### src/rtl/run_length_encoder_if.sv
// Sample stream in, (value, count) run records out, for the run-length encoder.
// The encoder takes the slave view; whatever feeds it and watches its records takes the master view.
interface run_length_encoder_if #(
    parameter int DATA_W = 3,
    parameter int CNT_W  = 4
);
    logic              in_valid;
    logic [DATA_W-1:0] d_in;
    logic              flush;
    logic              out_valid;
    logic [DATA_W-1:0] out_value;
    logic [CNT_W-1:0]  out_count;
    logic              busy;

    modport master (
        output in_valid, d_in, flush,
        input  out_valid, out_value, out_count, busy
    );

    modport slave (
        input  in_valid, d_in, flush,
        output out_valid, out_value, out_count, busy
    );
endinterface

### src/rtl/run_length_encoder.sv
// Compresses a qualified sample stream into (value, count) run records.
// A record is emitted on a value change, on counter saturation, or on flush.
module run_length_encoder #(
    parameter int DATA_W = 3,
    parameter int CNT_W  = 4
) (
    input  logic                  clk,
    input  logic                  reset,
    run_length_encoder_if.slave   bus
);
    localparam logic [CNT_W-1:0] CNT_MAX = {CNT_W{1'b1}};
    localparam logic [CNT_W-1:0] CNT_ONE = CNT_W'(1);

    typedef enum logic {IDLE, RUN} state_t;

    typedef struct packed {
        logic [DATA_W-1:0] value;
        logic [CNT_W-1:0]  count;
    } rec_t;

    state_t            state, state_nxt;
    logic [DATA_W-1:0] run_val, run_val_nxt;
    logic [CNT_W-1:0]  run_cnt, run_cnt_nxt;
    logic              emit;
    rec_t              rec_q;

    always_ff @(posedge clk) begin
        if (reset) begin
            state         <= IDLE;
            run_val       <= '0;
            run_cnt       <= '0;
            bus.out_valid <= 1'b0;
            rec_q         <= '0;
            bus.busy      <= 1'b0;
        end else begin
            state         <= state_nxt;
            run_val       <= run_val_nxt;
            run_cnt       <= run_cnt_nxt;
            bus.out_valid <= emit;
            bus.busy      <= (state_nxt == RUN);
            // The emitted record is always the run that was open before this edge.
            if (emit) rec_q <= '{value: run_val, count: run_cnt};
        end
    end

    always_comb begin
        state_nxt   = state;
        run_val_nxt = run_val;
        run_cnt_nxt = run_cnt;
        emit        = 1'b0;
        case (state)
            IDLE: begin
                if (bus.in_valid) begin
                    run_val_nxt = bus.d_in;
                    run_cnt_nxt = CNT_ONE;
                    state_nxt   = RUN;
                end
            end
            RUN: begin
                if (bus.flush) begin
                    emit = 1'b1;
                    if (bus.in_valid) begin
                        run_val_nxt = bus.d_in;
                        run_cnt_nxt = CNT_ONE;
                    end else begin
                        state_nxt = IDLE;
                    end
                end else if (bus.in_valid) begin
                    if (bus.d_in != run_val || run_cnt == CNT_MAX) begin
                        // Close the run and restart at 1, so the count never wraps to 0.
                        emit        = 1'b1;
                        run_val_nxt = bus.d_in;
                        run_cnt_nxt = CNT_ONE;
                    end else begin
                        run_cnt_nxt = run_cnt + CNT_ONE;
                    end
                end
            end
            default: state_nxt = IDLE;
        endcase
    end

    assign bus.out_value = rec_q.value;
    assign bus.out_count = rec_q.count;
endmodule

### src/flat_wrapper.sv
// flat-port wrapper written by rule: the top's interface ports become plain ports
module run_length_encoder_flat 
#(
    parameter int DATA_W = 3,
    parameter int CNT_W  = 4
)
  (clk, reset, bus_in_valid, bus_d_in, bus_flush, bus_out_valid, bus_out_value, bus_out_count, bus_busy);
  run_length_encoder_if #(.DATA_W(DATA_W), .CNT_W(CNT_W)) bus_i ();
  input  logic clk;
  input  logic reset;
  input wire logic [$bits(bus_i.in_valid)-1:0] bus_in_valid;
  input wire logic [$bits(bus_i.d_in)-1:0] bus_d_in;
  input wire logic [$bits(bus_i.flush)-1:0] bus_flush;
  output wire logic [$bits(bus_i.out_valid)-1:0] bus_out_valid;
  output wire logic [$bits(bus_i.out_value)-1:0] bus_out_value;
  output wire logic [$bits(bus_i.out_count)-1:0] bus_out_count;
  output wire logic [$bits(bus_i.busy)-1:0] bus_busy;
  assign bus_i.in_valid = bus_in_valid;
  assign bus_i.d_in = bus_d_in;
  assign bus_i.flush = bus_flush;
  assign bus_out_valid = bus_i.out_valid;
  assign bus_out_value = bus_i.out_value;
  assign bus_out_count = bus_i.out_count;
  assign bus_busy = bus_i.busy;
  run_length_encoder #(.DATA_W(DATA_W), .CNT_W(CNT_W)) u_core (.clk(clk), .reset(reset), .bus(bus_i));
endmodule
### config.mk
export PLATFORM = ihp-sg13g2
export DESIGN_NAME = run_length_encoder_flat
export DESIGN_NICKNAME = d
export VERILOG_FILES = /design/src/rtl/run_length_encoder_if.sv /design/src/rtl/run_length_encoder.sv /design/src/flat_wrapper.sv
export SDC_FILE = /design/constraint.sdc
export NUM_CORES = 1
export LEC_CHECK = 0
export BUFFER_PORTS_ARGS = -buffer_cell sg13g2_buf_2
export CORE_AREA = 24 24 87 90
export DETAILED_ROUTE_END_ITERATION = 7
export DIE_AREA = 0 0 111 114
export GPL_TIMING_DRIVEN = 0
export SYNTH_ARGS = -nofsm -noshare
export SYNTH_HDL_FRONTEND = slang
export SYNTH_SLANG_ARGS = --single-unit
### constraint.sdc
create_clock -name clk -period 1.4 [get_ports clk]
set_clock_uncertainty 0.15 [all_clocks]
set_input_delay 0.21 -clock clk [delete_from_list [all_inputs] [get_ports clk]]
set_output_delay 0.21 -clock clk [all_outputs]
set_load 0.005 [all_outputs]
==> results of run 1 <==
## worst paths after layout
kind                                  startpoint                              endpoint  cells after the start
setup / recovery  u_core.run_cnt[1]$_SDFFE_PP0P_  u_core.bus.out_count[3]$_SDFFE_PP0P_                      5
hold / removal                       bus_d_in[2]        u_core.run_val[2]$_SDFFE_PP0P_                      3
setup reg to reg  u_core.run_cnt[1]$_SDFFE_PP0P_  u_core.bus.out_count[3]$_SDFFE_PP0P_                      5
hold reg to reg   u_core.run_val[2]$_SDFFE_PP0P_        u_core.run_val[2]$_SDFFE_PP0P_                      2
## final cells by class
type                            instances  area [µm²]
Fill cell                             235        1980
Clock buffer                            5        45.4
Buffer                                  4        36.3
Timing Repair Buffer                   19         167
Sequential cell                        16         784
Tie cell                               16         116
Multi-Input combinational cell         63         648
Inverter                                4        21.8
## worst max-delay path, cell delays in order (launching register included)
cell and delay, ps:
sg13g2_dfrbpq_1 240, sg13g2_and4_1 190, sg13g2_nor4_2 50, sg13g2_o21ai_1 100
sg13g2_buf_4 150, sg13g2_mux2_1 160
## cell usage after synthesis
cell              n
sg13g2_dfrbpq_1  16
sg13g2_nor2b_1   14
sg13g2_nand2_1   10
sg13g2_nand3_1    8
sg13g2_mux2_1     7
sg13g2_nor2_1     5
sg13g2_a21oi_1    4
sg13g2_inv_1      4
sg13g2_nor3_1     4
sg13g2_buf_1      3
sg13g2_xor2_1     3
sg13g2_and2_1     2
sg13g2_o21ai_1    2
sg13g2_and3_1     1
sg13g2_and4_1     1
sg13g2_buf_4      1
sg13g2_nand4_1    1
sg13g2_nor4_2     1
sg13g2_tiehi      1
## registers in the layout, summed over array words and instances, names as in the netlist
signal,flops
u_core.run_cnt,4
u_core.bus.busy,1
u_core.run_val,3
u_core.bus.out_value,3
u_core.bus.out_valid,1
u_core.bus.out_count,4
## routing by layer
metal | vias to the layer above | GRT usage [%]
Metal5 | - | 0
Metal4 | 0 | 0
Metal3 | 10 | 4.60
Metal2 | 264 | 7.64
Metal1 | 368 | -
## cell families (layout without fill, tap and decap cells)
family | Yosys count | count (layout) | synth area share, %
other cells | 1 | 16 | 0.485
flops | 16 | 16 | 52.4
buf+inv | 8 | 32 | 3.88
simple gates | 47 | 47 | 28.2
compound gates | 6 | 6 | 3.64
mux | 7 | 7 | 8.48
xor+xnor | 3 | 3 | 2.91
## power by group through the flow
stage	Combinational (mW)	Sequential, mW	Clock (mW)
after floorplan	0.0446	0.645	0
after global placement	0.0654	0.646	0
after detailed placement	0.0675	0.646	0
after CTS	0.0679	0.637	0.179
after global routing	0.0781	0.637	0.199
final	0.0700	0.637	0.167
## layout by cell type, fill, tap and decap left out
| cell | Yosys | routed |
|---|---|---|
| sg13g2_nor3_1 | 4 | 4 |
| sg13g2_and2_1 | 2 | 2 |
| sg13g2_o21ai_1 | 2 | 2 |
| sg13g2_nand3_1 | 8 | 8 |
| sg13g2_dfrbpq_1 | 16 | 16 |
| sg13g2_buf_1 | 3 | 6 |
| sg13g2_nor2_1 | 5 | 5 |
| sg13g2_xor2_1 | 3 | 3 |
| sg13g2_and3_1 | 1 | 1 |
| sg13g2_mux2_1 | 7 | 7 |
| sg13g2_inv_1 | 4 | 4 |
| sg13g2_and4_1 | 1 | 1 |
| sg13g2_a21oi_1 | 4 | 4 |
| sg13g2_nor4_2 | 1 | 1 |
| sg13g2_nand4_1 | 1 | 1 |
| sg13g2_nand2_1 | 10 | 10 |
| sg13g2_nor2b_1 | 14 | 14 |
| sg13g2_tiehi | 1 | 16 |
| sg13g2_buf_4 | 1 | 1 |
| sg13g2_buf_2 | 0 | 21 |
==> results list, run 1 <==
- For this run, the number of Yosys warnings is 1.
- Clock H-tree levels: 2
- Post-Route Setup TNS: 0 ps
* Count of vias placed by the detailed router: 642
* NetSw: 139 µW
- In this run the core area contains 16 standard-cell rows.
- Mean post-synth cell area: 17.0 µm²
* Pint: 736 µW
- After routing the design area is 1820 µm².
- Number of instances in the placed design: 120
- Synthesis handed over a netlist of 88 instances.
- Buffers added to address setup during post-CTS repair amount to 0.
* Run status: finished, final reports clean
- TritonCTS clock tree: done
* Largest area contributor in the synthesized netlist: sg13g2_dfrbpq_1
- Pwr dens: 481 nW/µm²
- The worst setup path is captured at a flop.
- Sum of Metal3 wire segment lengths after detailed routing: 1.08 mm
* HPWL after detailed placement: 1.86 mm
- Root Buffer Master: sg13g2_buf_2
- Summed over all layers, the routed wires come to 2.47 mm.
- Total power for the finished layout comes to 875 µW.
- Summed over all cells, the static leakage comes to 129 nW.
- In this run the top signal layer used is Metal4.
* Sum of routed wire segments on Metal2: 1.35 mm
- Die Footprint: 12700 µm²
* Count of antenna-violating nets left after detailed routing: 0
* Core occupancy in the finished layout: 47.8%
* Resize count post-CTS: 0
* Area of the mapped netlist: 1500 µm²
- Measured against its own limit, the worst slew margin works out to 93.5%.
* Final WS setup: 246 ps
- Count of non-filler cells in the finished layout: 127
- Switching part of the total power: 15.9%
* Startpoint type of the worst setup path: flop
- Largest net degree at the start of global routing: 9
* Total track usage: 2.96%
- Number of antenna violations at the first check in global routing: 0
- Summing the sequential cell areas from Yosys gives 52.4% of the chip area.
- Via count of the first global-routing pass: 646
* Number of ports placed on the die boundary: 16
- Violation count after the first detailed-routing iteration: 30
- The worst-case IR drop observed on VDD is 2590 µV.
* Comb pwr share: 8.0%
- For this run, design rule violations remaining after detail routing come to 0.
- Count of inserted antenna diode cells: 0
* Global-route congestion overflow total: 0
* Cell types with the largest area share after synthesis: sg13g2_dfrbpq_1, sg13g2_mux2_1, sg13g2_nor2b_1
- Wire length of the first global-routing pass: 3.92 mm
- Setup violations remaining at the end of the flow were counted as 0.
- Final Hold Fails: 0
- Routed length on Metal4: 36 µm
- Dividing the detail-routed wire length by the instance count gives 19.4 µm.
- In this run, CTS created clock tree buffers numbering 5.
- From bottom edge to top edge, the die measures 114 µm.
* Sinks on the clock net: 16
- RSZ-0062 raised after global routing: no
- The clock period could shrink to 1150 ps.
- After clock tree synthesis, the clock-pin slew on the worst setup and hold paths is 50 ps.
* Total Nets Final: 136
- Share of power burned in registers: 72.9%
- Clock power share: 19.1%
* Fraction of synthesized cell area taken by the top area cell type: 52.4%
- The post-route netlist has 18.1% of its cells at a drive strength greater than 1.
- Max-cap violations in this run came to 0.
* Instance area after placement: 1760 µm²
- Data on the critical path arrives at its endpoint at 1060 ps.
- For the pin with the worst max-slew slack, the measured transition is 163 ps.
* Type of the worst min-delay path: in -> reg
- Port buffering added 15 buffers.
- Counting along the longest clock path gives a buffer depth of 2.
- In the routed layout, each cell is associated on average with a via count of 5.06.
- The later pin in the worst-skew pair is clocked with a latency of 180 ps.
- The critical path is of the reg -> reg type.
* Setup Slack @ Placement: 31.9 ps
* Number of distinct library cell variants in the gate-level netlist after synthesis: 19
- Area of the core: 3800 µm²
- In the finished design, the share of the clock period the worst path needs comes to 82.5%.
- Die X-Extent: 111 µm
* Final-report max-slew violation count: 0
- Global placement routability congestion: 0.503
* #FFs+latches synth: 16
- In this run the worst path has a maximum fanout of 8.
- The number of max-fanout violations in the final report was 0.
* Effective utilization at floorplan: 39.4%
- Data on the critical path is required at its endpoint by 1310 ps.
- Hold Worst Slack: 58.3 ps
* CTS Hold Bufs: 0
* Length of the first detailed-routing pass in iterations: 3
- Setup slack on the worst reg-to-reg path comes out at 250 ps.
- Max Freq: 0.866 GHz
- Number of well taps: 0
- Relative to the synthesized area, the layout overhead comes to 21.5%.
Note: power is estimated with default switching activity, not from simulation.
==> run 2: changes to the inputs <==
- ABC_AREA: default -> 1
- clock period: 1.4 -> 1.1 ns (I/O delays scaled with it)
==> results list, run 2 <==
* Run status: finished, final reports clean
- Count of max-cap constraint violations: 0 (unchanged)
- The flip-flop and latch count after synthesis is 16 (unchanged).
- Yosys attributes the largest share of cell area to sg13g2_dfrbpq_1, sg13g2_nand2_1, sg13g2_nor2_1.
- Layout-stage area growth over the synthesis result: 36.6%
* Aggregate routed wire length: 2.68 mm (+8.7%)
- Number of max-fanout violations in the final report: 0 (unchanged)
- Number of ports placed on the die boundary: 16 (unchanged)
* Sequential cell area fraction in the yosys report: 54.1% (+1.8 points)
- The cell count after placement was 127 (+5.8%).
- Number of instances in the synthesized netlist: 96 (+9.1%)
- The arrival time at the worst endpoint came to 990 ps (-70 ps).
- The height of the die was 114 µm (unchanged).
- The horizontal die dimension came to 111 µm (unchanged).
- Minimum clock period after layout: 1070 ps (-83.3 ps)
- Most common library cell in the layout ignoring fill and taps: sg13g2_buf_2
- The clock-pin slew reported for the worst setup and hold paths after clock tree synthesis is 50 ps (about the same).
- The source-to-sink clock delay at the later pin of the worst-skew pair came to 180 ps (about the same).
- Type of the worst min-delay path: in -> reg
* Share of layout cells above drive strength 1: 38.6% (+21 points)
* Hold Crit Start: bus_flush
- Number of well taps: 0 (unchanged)
- The clock net sink count was 16 (unchanged).
- The worst-case clock buffer depth is 2 (unchanged).
* Largest net degree at the start of global routing: 9 (unchanged)
- The worst-case hold slack was 69.9 ps (+11.6 ps).
- Setup repair after global routing could not meet its margin everywhere.
* # rows: 16 (unchanged)
* Cell types with the highest counts after synthesis: sg13g2_dfrbpq_1, sg13g2_nand2_1, sg13g2_nor2_1
- The overall die area came to 12700 µm² (unchanged).
* Remaining DRCs: 0 (unchanged)
- Wire length of the first global-routing pass: 4.24 mm (+8.3%)
- Count of antenna-violating nets left after detailed routing: 0 (unchanged)
- The power density of the placed cells is 598 nW/µm² (+24%).
- The number of pins exceeding their max-slew limit in the final report was 0 (unchanged).
- Max Freq: 0.934 GHz (+7.8%)
* Largest vdd supply drop: 2110 µV (-19%)
- The diode insertion count for antenna repair is 0 (unchanged).
* Violation count after the first detailed-routing iteration: 57 (+90%)
- Total Nets Final: 154 (+13%)
- Root Buffer Master: sg13g2_buf_2
* Rel. slew slack: 92.2% (-1.3 points)
- The most critical setup path has its startpoint at u_core.run_val[0]$_SDFFE_PP0P_.
- Synth warn: 1 (unchanged)
* Count of vias placed by the detailed router: 694 (+8.1%)
* Effective utilization at floorplan: 38.1% (-1.3 points)
* Startpoint type of the worst setup path: flop
- The total standard cell area after synthesis came to 1450 µm² (-3.3%).
* Final Hold Fails: 0 (unchanged)
- TritonCTS clock tree: done
- The global-route total usage across every layer was 3.22% (+0.26 points).
- HPWL after detailed placement: 1.94 mm (+4.3%)
- The worst endpoint required time is 1020 ps (-290 ps).
- The setup path with the least slack is of type reg -> reg.
- Core occupancy in the finished layout: 52.0% (+4.2 points)
- Ys flop type: sg13g2_dfrbpq_1
- The static leakage came to 123 nW (-4.5%).
* Launch instance of the worst register-to-register path: u_core.run_val[0]$_SDFFE_PP0P_
* Clock H-tree levels: 2 (unchanged)
* Fraction of synthesized cell area taken by the top area cell type: 54.1% (+1.8 points)
- The slew of the pin with the lowest slew margin came to 196 ps (+32.7 ps).
* Count of non-filler cells in the finished layout: 145 (+14%)
- Mean number of vias per cell: 4.79 (-5.3%)
- The library cells used most frequently in the layout, excluding fill and tap cells, are sg13g2_buf_2, sg13g2_tiehi, sg13g2_nand2_1, sg13g2_buf_1, sg13g2_nor2_2.
- The worst setup path is captured at a flop.
- # setup viols final: 0 (unchanged)
- Final clock period utilization by the worst path: 97.4% (+15 points)
* Number of antenna violations at the first check in global routing: 0 (unchanged)
* Length of the first detailed-routing pass in iterations: 3 (unchanged)
- Largest area contributor in the synthesized netlist: sg13g2_dfrbpq_1
- CTS buffer count: 5 (unchanged)
- Via count of the first global-routing pass: 712 (+10%)
* Average wire per cell in the routed design: 18.5 µm (-4.8%)
- The total congestion overflow was 0 (unchanged).
- The distinct cell type count after synthesis was 20 (+1).
- The count of buffers from port buffering was 14 (-1).
* Mean post-synth cell area: 15.1 µm² (-11%)
* Peak fanout along the critical path: 4 (-4)
- The final weighted congestion of routability-driven global placement was 0.499 (-0.91%).
- Area of the core: 3800 µm² (unchanged)
==> run 2: final timing paths <==
kind / to / cells past startpoint / slack [ps]
max reg2reg: u_core.run_val[0]$_SDFFE_PP0P_ / 8 / 30
max: u_core.run_val[0]$_SDFFE_PP0P_ / 8 / 30
min: u_core.bus.busy$_SDFF_PP0_ / 4 / 70
min reg2reg: u_core.bus.out_count[0]$_SDFFE_PP0P_ / 2 / 160
==> run 2: cell families after synthesis <==
| group | count (synthesis) | synth area share (%) |
|---|---|---|
| AND/OR/NAND/NOR | 52 | 30.3 |
| XOR/XNOR | 2 | 2.01 |
| AO/OA/AOI/OAI | 11 | 7.14 |
| other | 1 | 0.501 |
| flip-flops | 16 | 54.1 |
| buffers and inverters | 14 | 5.89 |
==> run 2: area by class of cell <==
class | count | area (µm²)
buffer | 1 | 7.26
sequential | 16 | 797
fill | 224 | 1830
timing repair buffer | 29 | 269
tie | 16 | 116
inverter | 13 | 87.1
multi-input combinational | 65 | 657
clock buffer | 5 | 45.4
==> run 2: layer usage <==
layer | vias to the layer above | share of wire, % | routed length, µm | global-route usage (%)
Metal1 | 399 | - | - | -
Metal5 | - | 0 | 0 | 0
Metal4 | 0 | 0.82 | 22 | 0
Metal2 | 291 | 58 | 1560 | 8.48
Metal3 | 4 | 41 | 1100 | 4.89
==> run 2: critical path, stage by stage (launching register included) <==
cell and delay (ps):
sg13g2_dfrbpq_2 200, sg13g2_xnor2_1 90, sg13g2_nand2_1 80, sg13g2_nor2_2 90, sg13g2_nand3_1 90, sg13g2_buf_4 100
sg13g2_nand2_2 40, sg13g2_nand2b_1 50, sg13g2_nor2b_1 70
==> run 2: stage by stage <==
step                setup WS (ps)  cell area (µm²)  power [mW]  setup TNS (ps)
floorplan                     110             1560       0.903               0
global placement            -32.3             1680       0.940            -142
detailed placement           -149             1700       0.944            -846
CTS                         0.173             1810        1.17               0
global route                -75.6             1980        1.24            -408
finish                       29.0             1980        1.18               0
==> run 2: power by group <==
group | switching, mW | internal, mW
logic | 0.0711 | 0.0611
registers | 0.0124 | 0.824
clock network | 0.125 | 0.0898
==> run 2: repair_timing <==
action | in CTS | in global routing
hold buffers | 1 | 0
pin swaps | 0 | 9
resized for setup | 8 | 22
endpoints found under the setup margin | 8 | 13
setup buffers | 3 | 9
cloned | 0 | 0
hold endpoints to repair | 2 | 0
